**src/rtl/cmd_server_pkg.sv**
```systemverilog
// Shared constants, FSM encoding and the decoded command type for the
// UART command frame receiver.
package cmd_server_pkg;

    localparam logic [7:0] HDR_WR_DEF = 8'h5A;
    localparam logic [7:0] HDR_RD_DEF = 8'h5B;

    // Frame = header + 8 payload bytes + trailer.
    localparam int FRAME_LEN   = 10;
    localparam int PAYLOAD_LEN = 8;

    localparam logic [1:0] ST_HUNT    = 2'd0;
    localparam logic [1:0] ST_PAYLOAD = 2'd1;
    localparam logic [1:0] ST_TRAIL   = 2'd2;

    typedef struct packed {
        logic        rd;
        logic [31:0] addr;
        logic [31:0] wdata;
    } cmd_t;

    // The trailer is the bitwise complement of the header that opened the frame.
    function automatic logic [7:0] trailer_of(input logic [7:0] hdr);
        return ~hdr;
    endfunction

endpackage

```
**src/rtl/cmd_rx_timer.sv**
```systemverilog
// Inter-byte timeout: rising-edge detect on the 2 kHz pulse plus a
// saturating tick counter. The counter is held at zero while disabled
// and cleared by every received byte; a clear wins over a coincident tick.
module cmd_rx_timer
    import cmd_server_pkg::*;
#(
    parameter int TIMEOUT_TICKS = 4,
    parameter int TO_W          = 3
) (
    input  logic clk,
    input  logic rst_n,
    input  logic pulse,
    input  logic clr,
    input  logic en,
    output logic expire
);

    logic            pulse_q;
    logic            tick;
    logic [TO_W-1:0] cnt_q;
    logic [TO_W-1:0] cnt_d;

    // Previous value starts at 0 so an edge right after reset still counts.
    assign tick = pulse & ~pulse_q;

    // Counter next-state and the expire pulse on the tick that reaches the limit.
    always_comb begin
        cnt_d  = cnt_q;
        expire = 1'b0;
        if (!en || clr) begin
            cnt_d = '0;
        end else if (tick) begin
            if (cnt_q == TO_W'(TIMEOUT_TICKS - 1)) begin
                expire = 1'b1;
            end
            if (cnt_q != '1) begin
                cnt_d = cnt_q + 1'b1;
            end
        end
    end

    // Edge-detect flop and counter register.
    always_ff @(posedge clk or negedge rst_n) begin
        if (!rst_n) begin
            pulse_q <= 1'b0;
            cnt_q   <= '0;
        end else begin
            pulse_q <= pulse;
            cnt_q   <= cnt_d;
        end
    end

endmodule

```
**src/rtl/cmd_frame_rx.sv**
```systemverilog
// UART command frame receiver: hunts for 10-byte frames (hdr, addr[4],
// data[4], ~hdr), enforces an inter-byte timeout and presents one decoded
// command over a valid/ready handshake. A good frame arriving while the
// output is held and not being accepted is dropped with ERR_OVERRUN.
//
//  state   | meaning
//  HUNT    | idle, waiting for HDR_WR or HDR_RD; other bytes discarded
//  PAYLOAD | shifting in the 8 address/data bytes
//  TRAIL   | waiting for the trailer byte (~hdr)
module cmd_frame_rx
    import cmd_server_pkg::*;
#(
    parameter logic [7:0] HDR_WR        = HDR_WR_DEF,
    parameter logic [7:0] HDR_RD        = HDR_RD_DEF,
    parameter int         TIMEOUT_TICKS = 4,
    parameter int         TO_W          = 3
) (
    input  logic        SYS_CLK,
    input  logic        SYS_RST_N,
    input  logic        PULSE_2KHZ,
    input  logic [7:0]  RX_DATA,
    input  logic        RX_VALID,
    output logic        CMD_VALID,
    input  logic        CMD_READY,
    output logic        CMD_RD,
    output logic [31:0] CMD_ADDR,
    output logic [31:0] CMD_WDATA,
    output logic        ERR_FRAME,
    output logic        ERR_TIMEOUT,
    output logic        ERR_OVERRUN,
    output logic        BUSY
);

    logic [1:0]  state_q, state_d;
    logic        rd_q, rd_d;
    logic [2:0]  cnt_q, cnt_d;
    logic [63:0] shift_q, shift_d;
    logic        valid_q, valid_d;
    cmd_t        cmd_q, cmd_d;
    logic        err_frame_q, err_frame_d;
    logic        err_to_q, err_to_d;
    logic        err_ovr_q, err_ovr_d;

    logic        expire;
    logic        good_frame;
    logic        load;
    logic [7:0]  trl_exp;

    cmd_rx_timer #(
        .TIMEOUT_TICKS (TIMEOUT_TICKS),
        .TO_W          (TO_W)
    ) u_timer (
        .clk    (SYS_CLK),
        .rst_n  (SYS_RST_N),
        .pulse  (PULSE_2KHZ),
        .clr    (RX_VALID),
        .en     (state_q != ST_HUNT),
        .expire (expire)
    );

    assign trl_exp = trailer_of(rd_q ? HDR_RD : HDR_WR);

    // Frame parser: header hunt, payload shift, trailer check and timeout abort.
    always_comb begin
        state_d     = state_q;
        rd_d        = rd_q;
        cnt_d       = cnt_q;
        shift_d     = shift_q;
        good_frame  = 1'b0;
        err_frame_d = 1'b0;
        err_to_d    = 1'b0;
        case (state_q)
            ST_HUNT: begin
                if (RX_VALID) begin
                    if (RX_DATA == HDR_WR) begin
                        rd_d    = 1'b0;
                        cnt_d   = '0;
                        state_d = ST_PAYLOAD;
                    end else if (RX_DATA == HDR_RD) begin
                        rd_d    = 1'b1;
                        cnt_d   = '0;
                        state_d = ST_PAYLOAD;
                    end
                end
            end
            ST_PAYLOAD: begin
                if (RX_VALID) begin
                    shift_d = {shift_q[55:0], RX_DATA};
                    if (cnt_q == 3'(PAYLOAD_LEN - 1)) begin
                        cnt_d   = '0;
                        state_d = ST_TRAIL;
                    end else begin
                        cnt_d = cnt_q + 1'b1;
                    end
                end else if (expire) begin
                    cnt_d    = '0;
                    err_to_d = 1'b1;
                    state_d  = ST_HUNT;
                end
            end
            ST_TRAIL: begin
                if (RX_VALID) begin
                    if (RX_DATA == trl_exp) begin
                        good_frame = 1'b1;
                    end else begin
                        err_frame_d = 1'b1;
                    end
                    state_d = ST_HUNT;
                end else if (expire) begin
                    err_to_d = 1'b1;
                    state_d  = ST_HUNT;
                end
            end
            default: begin
                cnt_d   = '0;
                state_d = ST_HUNT;
            end
        endcase
    end

    // Output holding register: load when empty or being drained this cycle.
    always_comb begin
        load      = good_frame && (!valid_q || CMD_READY);
        cmd_d     = cmd_q;
        valid_d   = valid_q;
        err_ovr_d = good_frame && valid_q && !CMD_READY;
        if (load) begin
            cmd_d   = '{rd: rd_q, addr: shift_q[63:32], wdata: shift_q[31:0]};
            valid_d = 1'b1;
        end else if (CMD_READY) begin
            valid_d = 1'b0;
        end
    end

    // State and datapath registers.
    always_ff @(posedge SYS_CLK or negedge SYS_RST_N) begin
        if (!SYS_RST_N) begin
            state_q     <= ST_HUNT;
            rd_q        <= 1'b0;
            cnt_q       <= '0;
            shift_q     <= '0;
            valid_q     <= 1'b0;
            cmd_q       <= '0;
            err_frame_q <= 1'b0;
            err_to_q    <= 1'b0;
            err_ovr_q   <= 1'b0;
        end else begin
            state_q     <= state_d;
            rd_q        <= rd_d;
            cnt_q       <= cnt_d;
            shift_q     <= shift_d;
            valid_q     <= valid_d;
            cmd_q       <= cmd_d;
            err_frame_q <= err_frame_d;
            err_to_q    <= err_to_d;
            err_ovr_q   <= err_ovr_d;
        end
    end

    assign CMD_VALID   = valid_q;
    assign CMD_RD      = cmd_q.rd;
    assign CMD_ADDR    = cmd_q.addr;
    assign CMD_WDATA   = cmd_q.wdata;
    assign ERR_FRAME   = err_frame_q;
    assign ERR_TIMEOUT = err_to_q;
    assign ERR_OVERRUN = err_ovr_q;
    assign BUSY        = (state_q != ST_HUNT);

endmodule

```
**config.mk**
```make
export PLATFORM = ihp-sg13g2
export DESIGN_NAME = cmd_frame_rx
export DESIGN_NICKNAME = d
export VERILOG_FILES = /design/src/rtl/cmd_server_pkg.sv /design/src/rtl/cmd_rx_timer.sv /design/src/rtl/cmd_frame_rx.sv
export SDC_FILE = /design/constraint.sdc
export NUM_CORES = 1
export LEC_CHECK = 0
export BUFFER_PORTS_ARGS = -buffer_cell sg13g2_buf_2
export CAP_MARGIN = 20
export CORE_AREA = 18 18 175 147
export DETAILED_ROUTE_END_ITERATION = 8
export DIE_AREA = 0 0 193 165
export HOLD_SLACK_MARGIN = 0.03
export PLACE_DENSITY = 0.76
export SLEW_MARGIN = 20
export SYNTH_ARGS = -nofsm -noshare
export SYNTH_HDL_FRONTEND = slang
export SYNTH_SLANG_ARGS = --single-unit
```
**constraint.sdc**
```tcl
create_clock -name SYS_CLK -period 1.4 [get_ports SYS_CLK]
set_input_delay 0 -clock SYS_CLK [delete_from_list [all_inputs] [get_ports SYS_CLK]]
set_output_delay 0 -clock SYS_CLK [all_outputs]
set_load 0.01 [all_outputs]
```
## Yosys cells after proc, flatten, opt, wreduce, memory -nomap -nowiden

Cells that the tools add are included.

- $add $sub $neg: 2
- Bitwise operators: 4
- Mux-type cells: 35
- Reductions and logical operators: 20
- Eq/ne operators: 12

Operator list:

| cell | number |
|---|---|
| 3-bit two-way mux | 9 |
| 1-bit two-way mux | 17 |
| 8-bit by 7-bit == test with 1-bit output, second input constant | 2 |
| 2-bit two-way mux | 7 |
| 3-bit != test, second input constant | 4 |
| 2-bit nonzero test | 5 |
| 3-bit case mux with 3 select lines | 1 |
| 8-bit == test | 1 |
| 7-bit NOT with 8-bit output | 1 |
| 3-bit by 1-bit adder with 3-bit output, second input constant | 2 |
| 2-bit case mux with 3 select lines | 1 |
| 3-bit AND reduction | 2 |
| 2-bit AND reduction | 2 |
| 4-bit AND reduction | 1 |
| 3-bit by 2-bit == test with 1-bit output, second input constant | 1 |
| 3-bit == test, second input constant | 1 |
| 1-bit logical AND | 3 |
| 1-bit logical NOT | 3 |
| 2-bit by 1-bit == test with 1-bit output, second input constant | 1 |
| 2-bit == test, second input constant | 1 |
| 2-bit logical NOT | 1 |
| 1-bit logical OR | 2 |
| 2-bit != test, second input constant | 1 |
| 1-bit NOT | 2 |
| 2 further kinds | 2 |

- Word-level logic and storage cells: 86
- Input port bits: 13
- Output and inout port bits: 70
- Flip-flop bits (word level): 143

## Longest topological paths before layout

Gate-level depths: netlist of run 1.

- Depth after elaboration: 8
- Mapped depth: 7
- Mapped depth without buffers: 4

## Modules after synthesis

Synthesis of run 1 repeated with hierarchy kept, for this count alone.

- Cells, all modules: 348
- Area total of the unflattened synthesis: 10073.5 um2

Modules (own cells, without submodules):

| module | seq. area each (um2) | area each (um2) | cells each | times used |
|---|---|---|---|---|
| cmd_frame_rx | 6809.4 | 9750.6 | 330 | 1 |
| cmd_rx_timer | 196.0 | 323.0 | 18 | 1 |

## Worst setup path after synthesis of run 1

Ideal clock, no wire load.

- Path type: register to register
- From: register state_q[1]
- To: register shift_q[46]
- Arrival: 940 ps
- Cell stages (with the launch flop): 6
- Data required time: 1278 ps
- Buffers on the path: 3
- Period minus slack after synthesis: 1062 ps
- Path slack: 338 ps
- Library setup time: 122 ps
- Cell sequence: dfrbpq_1 -> nand3b_1 -> buf_1 -> buf_2 -> buf_1 -> mux2_1

- Word-level cells in the longest chain between the ends: 2

Ends and longest elaborated chain:

| what | RTL line | text |
|---|---|---|
| start, declared | cmd_frame_rx.sv:34 | `logic [1:0] state_q, state_d;` |
| start signal, assigned | cmd_frame_rx.sv:148 | `state_q <= state_d;` |
| 2-bit by 1-bit == test with 1-bit output | cmd_frame_rx.sv:72 | `case (state_q)` |
| 2-bit AND reduction (no line) | - |  |
| end signal, assigned | cmd_frame_rx.sv:151 | `shift_q <= shift_d;` |
| end, declared | cmd_frame_rx.sv:37 | `logic [63:0] shift_q, shift_d;` |

No other way between the ends.
A chain may end at the register's enable or synchronous reset.

## Worst setup path after layout of run 1

- From: register state_q[0]
- To: register cmd_q, in the netlist CMD_ADDR[10]

- Word-level cells in the longest chain between the ends: 3

Ends and longest elaborated chain:

| what | RTL line | text |
|---|---|---|
| 2-bit == test | cmd_frame_rx.sv:72 |  |
| 1-bit two-way mux | cmd_frame_rx.sv:72 |  |
| 1-bit logical AND | cmd_frame_rx.sv:123 | `load = good_frame && (!valid_q \|\| CMD_READY);` |
| end signal, assigned | cmd_frame_rx.sv:153 | `cmd_q <= cmd_d;` |
| end, declared | cmd_frame_rx.sv:39 | `cmd_t cmd_q, cmd_d;` |

No other way between the ends.

==> reports/results.ini, run 1 <==
[floorplanning]
die_area_sq_um = 31850
rows = 33
initial_core_util = 0.5168
core_area_sq_um = 19520
nWellTaps = 0
fp.dieW_um = 193
die_y_um = 165
pin_count = 83

[global_route]
antenna_found_initial = 0
grt_pass1_vias = 3660
grt_pass1_wl_um = 25290
grt-ovfl-total = 0
grt_usage = 0.07087
grt_max_degree = 17

[clock_tree]
clk_pin_slew_ns = 0.03
worstSkewPairLatency_ns = 0.37
cts_tree = built
clock_sinks = 143
cts_buffers = 49
root_buffer = buf_8
htree_num_levels = 5
clk_path_buf_depth = 3

[routing]
dr_wl_metal3_um = 7684
metal2_length_um = 8491
first_iter_violations = 121
vias = 3198
drc_errors = 0
ant_nets = 0
dr.pass1.iters = 4
routed_wl_um = 16270
viasPerCell = 5.879
wl_metal4_um = 96
post_drt_wl_per_cell_um = 29.91

[place]
io_buffers = 82
place_congestion = 0.5378
dp_cells = 465
dp_hpwl_um = 11730

[timing]
max_slew_margin = 0.8808
rsz0062_at_grt = false
skew_ns = 0.01269
tightest_slew_ns = 0.2990
drv_slew = 0
fmax_mhz = 774.7
post-route-period-util = 0.9221
fin_setup_tns_ns = 0
whs_ns = 0.1145
fin_crit_ns = 1.291
hold_viol = 0
drv_fanout = 1
finalSetupViolCount = 0

[status]
violations = max-fanout violations
outcome = finished with violations

[worst_hold_path]
hold_end = u_timer.pulse_q
hold_class = in -> reg
hold_path_depth = 2
hold_start = PULSE_2KHZ

[synth]
synthCells = 350
syn_nets = 363
avgSynthCellArea_sq_um = 28.82
synth_warnings = 1
ys_seq_area_frac = 0.6944
syn_area_sq_um = 10090
synth_seq_cells = 143
synth_cell_types = 23

[critical_path]
worstSetupStartpointType = flip-flop
reg2reg_depth = 7
cpPeakStageDelay_ns = 0.22
path_cells = nand3b_1 -> nor2_1 -> nand4_1 -> buf_2 -> buf_4 -> buf_1 -> mux2_1
slowest_stage = dfrbpq_1
cp.required_ns = 1.64
r2r_setup_slack_ns = 0.11
worstReg2RegEnd = CMD_ADDR[10]
crit_fanout = 8
worstSetupPathType = reg -> reg
r2r_start = state_q[0]
worst_ep_arrival_time_ns = 1.53
end_kind = flip-flop

[cells_and_area]
final_cells = 544
nFillCells = 837
layout_commonest_cell = dfrbpq_1
final_nets = 544
layout-drive-gt1-share = 0.2610
insertedDiodeCount = 0
final_cell_mix = 143 x dfrbpq_1, 129 x mux2_1, 90 x buf_2, 39 x buf_1, 34 x buf_8
area_growth_pct = 27.79

[pwr]
peakVddDrop_v = 0.01170
swShare = 0.1603
p_seq_frac = 0.546
p_sw_mw = 1.910
clkPwrFrac = 0.407
powerDensity_nw_per_um2 = 924.3
combPwrFrac = 0.047
intPower_mw = 10.01
power_leakage_nw = 530.8

[job]
max-cap-violations = 0

area by class of cell:
class / count / area (sq um) / share of cell area
clock buffer: 49 / 1504 / 0.1167
clock inverter: 15 / 81.65 / 0.006334
inverter: 2 / 10.89 / 0.0008445
multi-input combinational: 189 / 2908 / 0.2256
sequential: 143 / 7005 / 0.5434
timing repair buffer: 146 / 1381 / 0.1071
logic make-up (layout without fill, tap and decap cells):
| kind of cell | after synthesis | in the layout | synth area share |
|---|---|---|---|
| AO/OA/AOI/OAI | 14 | 14 | 0.01385 |
| XOR/XNOR | 1 | 1 | 0.001439 |
| buffers and inverters | 18 | 212 | 0.01727 |
| flip-flops | 143 | 143 | 0.6944 |
| multiplexers | 129 | 129 | 0.2320 |
| AND/OR/NAND/NOR | 45 | 45 | 0.04101 |
registers in the layout (all words and copies together) (netlist names):
signal	cells
shift_q	64
u_timer.pulse_q	1
cnt_q	3
CMD_VALID	1
CMD_RD	1
state_q	2
CMD_ADDR	32
ERR_FRAME	1
CMD_WDATA	32
ERR_TIMEOUT	1
ERR_OVERRUN	1
rd_q	1
u_timer.cnt_q	3
through the flow:
step | worst slack [ns] | total power [mW] | util | area (sq um)
floorplan | 0.3382 | 6.835 | - | 10090
global placement | 0.1123 | 7.058 | 0.5668 | 11060
detailed placement | 0.04501 | 7.096 | 0.5668 | 11060
CTS | 0.01731 | 11.97 | 0.6598 | 12880
global route | 0.002748 | 12.29 | 0.6604 | 12890
finish | 0.1091 | 11.92 | 0.6604 | 12890
synthesized netlist by cell type, drive strengths merged:
library cell | n | share of area
inv | 2 | 0.0011
mux2 | 129 | 0.23
nor4 | 3 | 0.0032
a21oi | 7 | 0.0063
and2 | 1 | 0.00090
nand2b | 12 | 0.011
buf | 16 | 0.016
o21ai | 3 | 0.0027
nor3 | 3 | 0.0027
dfrbpq | 143 | 0.69
nor2 | 8 | 0.0058
nand3b | 4 | 0.0050
a21o | 3 | 0.0038
nand2 | 6 | 0.0043
nand3 | 1 | 0.00090
or2 | 1 | 0.00090
nor2b | 2 | 0.0018
nand4 | 2 | 0.0022
a22oi | 1 | 0.0011
xnor2 | 1 | 0.0014
or3 | 2 | 0.0025
power groups by stage:
stage / clock (mW) / combinational (mW) / sequential [mW]
after floorplan: 0 / 0.399 / 6.44
after global placement: 0 / 0.512 / 6.55
after detailed placement: 0 / 0.532 / 6.56
after CTS: 4.89 / 0.560 / 6.52
after global routing: 5.11 / 0.617 / 6.57
final: 4.85 / 0.557 / 6.51
worst max-delay path, delay by kind of cell (launching register included):
family / cells / cell delay [ns]
and+or+nand+nor: 3 / 0.37
DFF: 1 / 0.22
buffers and inverters: 3 / 0.39
muxes: 1 / 0.17
repair_timing:
action | in CTS | in global routing
endpoints found under the hold margin | 19 | 0
setup buffers | 0 | 1
endpoints found under the setup margin | 0 | 52
gates resized for setup | 0 | 2
hold buffers | 14 | 0
worst max path at each step:
stage                     slack, ns       start            to  cells past startpoint
after global placement         0.11  state_q[0]  CMD_ADDR[23]                      6
final                          0.11  state_q[0]  CMD_ADDR[10]                      7
after floorplan                0.34  state_q[1]   shift_q[46]                      5
after detailed placement       0.05  state_q[0]   CMD_ADDR[7]                      6
after CTS                      0.02  state_q[0]   CMD_ADDR[7]                      6
after global routing          0.003  state_q[1]  CMD_ADDR[10]                      7
routing by layer:
layer,share of wire,track usage,up-vias
Metal2,0.52,0.1692,1443
Metal1,-,-,1739
Metal5,0,0,-
Metal3,0.47,0.1196,16
Metal4,0.0059,0,0
Power figures use the tool's default switching activity.
==> run 2: changes to the inputs <==
--- a/config.mk
+++ b/config.mk
@@ -5,13 +5,14 @@
 export SDC_FILE = /design/constraint.sdc
 export NUM_CORES = 1
 export LEC_CHECK = 0
+export ABC_AREA = 1
 export BUFFER_PORTS_ARGS = -buffer_cell sg13g2_buf_2
 export CAP_MARGIN = 20
-export CORE_AREA = 18 18 175 147
+export CORE_AREA = 18 18 180 151
 export DETAILED_ROUTE_END_ITERATION = 8
-export DIE_AREA = 0 0 193 165
+export DIE_AREA = 0 0 198 169
 export HOLD_SLACK_MARGIN = 0.03
-export PLACE_DENSITY = 0.76
+export PLACE_DENSITY = 0.75
 export SLEW_MARGIN = 20
 export SYNTH_ARGS = -nofsm -noshare
 export SYNTH_HDL_FRONTEND = slang
==> reports/results.ini, run 2 <==
[pwr]
powerDensity_nw_per_um2 = 868.7  ; -6.0%
peakVddDrop_v = 0.008489  ; -27%
p_total_mw = 11.83  ; -0.74%
combPwrFrac = 0.055  ; +0.008
clkPwrFrac = 0.413  ; +0.006
p_sw_mw = 1.972  ; +3.3%
swShare = 0.1668  ; +0.006484
p_seq_frac = 0.532  ; -0.014
power_leakage_nw = 555.6  ; +4.7%
intPower_mw = 9.854  ; -1.5%

[clock_tree]
htree_num_levels = 5  ; unchanged
cts_setup_buffers = 0  ; unchanged
root_buffer = buf_8
clk_pin_slew_ns = 0.02  ; about the same
clk_path_buf_depth = 3  ; unchanged
clock_sinks = 143  ; unchanged
worstSkewPairLatency_ns = 0.37  ; about the same
cts_buffers = 49  ; unchanged
cts_tree = built

[floorplanning]
core_area_sq_um = 20790  ; +6.5%
pin_count = 83  ; unchanged
die_area_sq_um = 33460  ; +5.1%
initial_core_util = 0.5171  ; about the same
rows = 34  ; +3.0%
fp.dieW_um = 198  ; +2.6%
die_y_um = 169  ; +2.4%
nWellTaps = 0  ; unchanged

[cells_and_area]
area_growth_pct = 26.65
top_register = shift_q
final_cell_mix = 157 x nand2_1, 143 x dfrbpq_1, 96 x buf_2, 70 x buf_1, 65 x nand4_1
layout_commonest_cell = nand2_1
final_cells = 730  ; +34%
final_nets = 730  ; +34%
layout-drive-gt1-share = 0.2055  ; -0.05555
largest_register_ffs = 64  ; unchanged
insertedDiodeCount = 0  ; unchanged

[synth]
synthCells = 524  ; +50%
synth_seq_cells = 143  ; unchanged
synth_top_cell_by_area = dfrbpq_1
synth_cell_types = 18  ; -22%
ys.flop_type = dfrbpq_1
syn_area_sq_um = 10750  ; +6.6%
synth_warnings = 1  ; unchanged
ys_seq_area_frac = 0.6516  ; -0.04278
synth_top_area_frac = 0.6516  ; -0.04278
ys_top_cells_by_area = dfrbpq_1 65%, nand2_1 11%, mux2_1 10%
synth_most_common_cell = nand2_1
ys_top_cells_by_count = 157 x nand2_1, 143 x dfrbpq_1, 65 x nand4_1, 59 x mux2_1, 25 x buf_1
syn_nets = 537  ; +48%
avgSynthCellArea_sq_um = 20.52  ; -29%

[critical_path]
cp.required_ns = 1.65  ; about the same
worst_ep_arrival_time_ns = 1.53  ; about the same
reg2reg_depth = 5  ; -2
worstSetupStartpointType = flip-flop
worstSetupPathType = reg -> reg
r2r_setup_slack_ns = 0.12  ; about the same
worstReg2RegEnd = shift_q[10]
end_kind = flip-flop
r2r_start = state_q[0]
crit_fanout = 8  ; unchanged

[worst_hold_path]
hold_class = in -> reg
hold_start = PULSE_2KHZ
hold_path_depth = 2  ; unchanged
hold_end = u_timer.pulse_q

[status]
outcome = finished with violations
violations = max-fanout violations

[global_route]
grt_max_degree = 17  ; unchanged
use_metal4 = 0.0001330  ; +0.0001330
antenna_found_initial = 0  ; unchanged
metal2_usage = 0.2113  ; +0.04212
grt-ovfl-total = 0  ; unchanged
grt_pass1_wl_um = 32590  ; +29%
grt-busiest-layer = Metal2
grt_pass1_vias = 4756  ; +30%
metal3_usage = 0.1325  ; +0.01292
grt_usage = 0.08380  ; +0.01293

[routing]
first_iter_violations = 242  ; +100%
vias = 4457  ; +39%
post_drt_wl_per_cell_um = 27.85  ; -6.9%
routed_wl_um = 20330  ; +25%
ant_nets = 0  ; unchanged
viasPerCell = 6.105  ; +3.9%
dr.pass1.iters = 4  ; unchanged
drc_errors = 0  ; unchanged

[place]
dp_cells = 655  ; +41%
dp_hpwl_um = 14440  ; +23%
place_congestion = 0.4979  ; -7.4%
io_buffers = 82  ; unchanged

[timing]
tightest_slew_ns = 0.2444  ; -0.05460 ns
post-route-period-util = 0.9157  ; -0.006339
hold_viol = 0  ; unchanged
finalSetupViolCount = 0  ; unchanged
fin_setup_tns_ns = 0  ; unchanged
rsz0062_at_grt = false
fin_crit_ns = 1.282  ; -0.008874 ns
drv_slew = 0  ; unchanged
max_slew_margin = 0.9025  ; +0.02178
skew_ns = 0.01017  ; -0.002523 ns
fmax_mhz = 780.0  ; +0.69%
drv_fanout = 1  ; unchanged

[job]
max-cap-violations = 0  ; unchanged

==> run 2: how the worst max path moves through the flow <==
stage | startpoint | to | slack [ns] | cells past startpoint
detailed placement | state_q[0] | shift_q[10] | 0.18 | 5
floorplan | state_q[0] | shift_q[47] | 0.44 | 5
global route | state_q[0] | state_q[0] | 0.02 | 6
finish | state_q[0] | shift_q[10] | 0.12 | 5
CTS | state_q[0] | shift_q[10] | 0.13 | 5
global placement | state_q[0] | shift_q[10] | 0.23 | 5
==> run 2: power by group through the flow <==
| stage | Combinational, mW | Clock (mW) | Sequential [mW] |
|---|---|---|---|
| 3_5_place_dp | 0.618 | 0 | 6.34 |
| 2_1_floorplan | 0.442 | 0 | 6.24 |
| 4_1_cts | 0.642 | 4.89 | 6.30 |
| 3_3_place_gp | 0.595 | 0 | 6.33 |
| 5_1_grt | 0.704 | 5.12 | 6.34 |
| 6_report | 0.648 | 4.88 | 6.30 |
==> run 2: what timing repair did <==
item	4_1_cts	5_1_grt
hold endpoints to repair	18	0
hold buffers	11	0
gates resized for setup	0	0
==> run 2: cell type report <==
class                   instances  area [sq um]
inverters                      17         92.53
fillers                       958          7174
repair buffers                180          1611
clock inverters                15         81.65
clock buffers                  49          1504
multi-input cells             326          3320
flip-flops and latches        143          7005
==> run 2: logic make-up after synthesis <==
group,count (synthesis),share of synthesized area
simple gates,253,0.1968
compound gates,13,0.01114
mux,59,0.09958
buf+inv,55,0.03949
xor+xnor,1,0.001350
flops,143,0.6516
==> run 2: layer usage <==
metal   routed length (um)  vias to the layer above
Metal4                 362                        7
Metal3                8964                       80
Metal5                  72                        -
Metal1                   -                     2302
Metal2               10930                     2068
==> run 2: through the flow <==
step                      area, sq um    util  setup slack (ns)  hold slack [ns]
final                           13620  0.6549            0.1180           0.1226
after global placement          11850  0.5700            0.2251           0.1052
after global routing            13620  0.6549           0.01769           0.1247
after floorplan                 10750       -            0.4414          0.03223
after detailed placement        11850  0.5700            0.1833           0.1044
after CTS                       13620  0.6549            0.1280           0.1058
==> run 2: critical path: stages (launching register included) <==
cell and delay, ns:
dfrbpq_1 0.22, nor2b_1 0.19, nand2_1 0.26, buf_2 0.20, buf_1 0.15, mux2_1 0.15
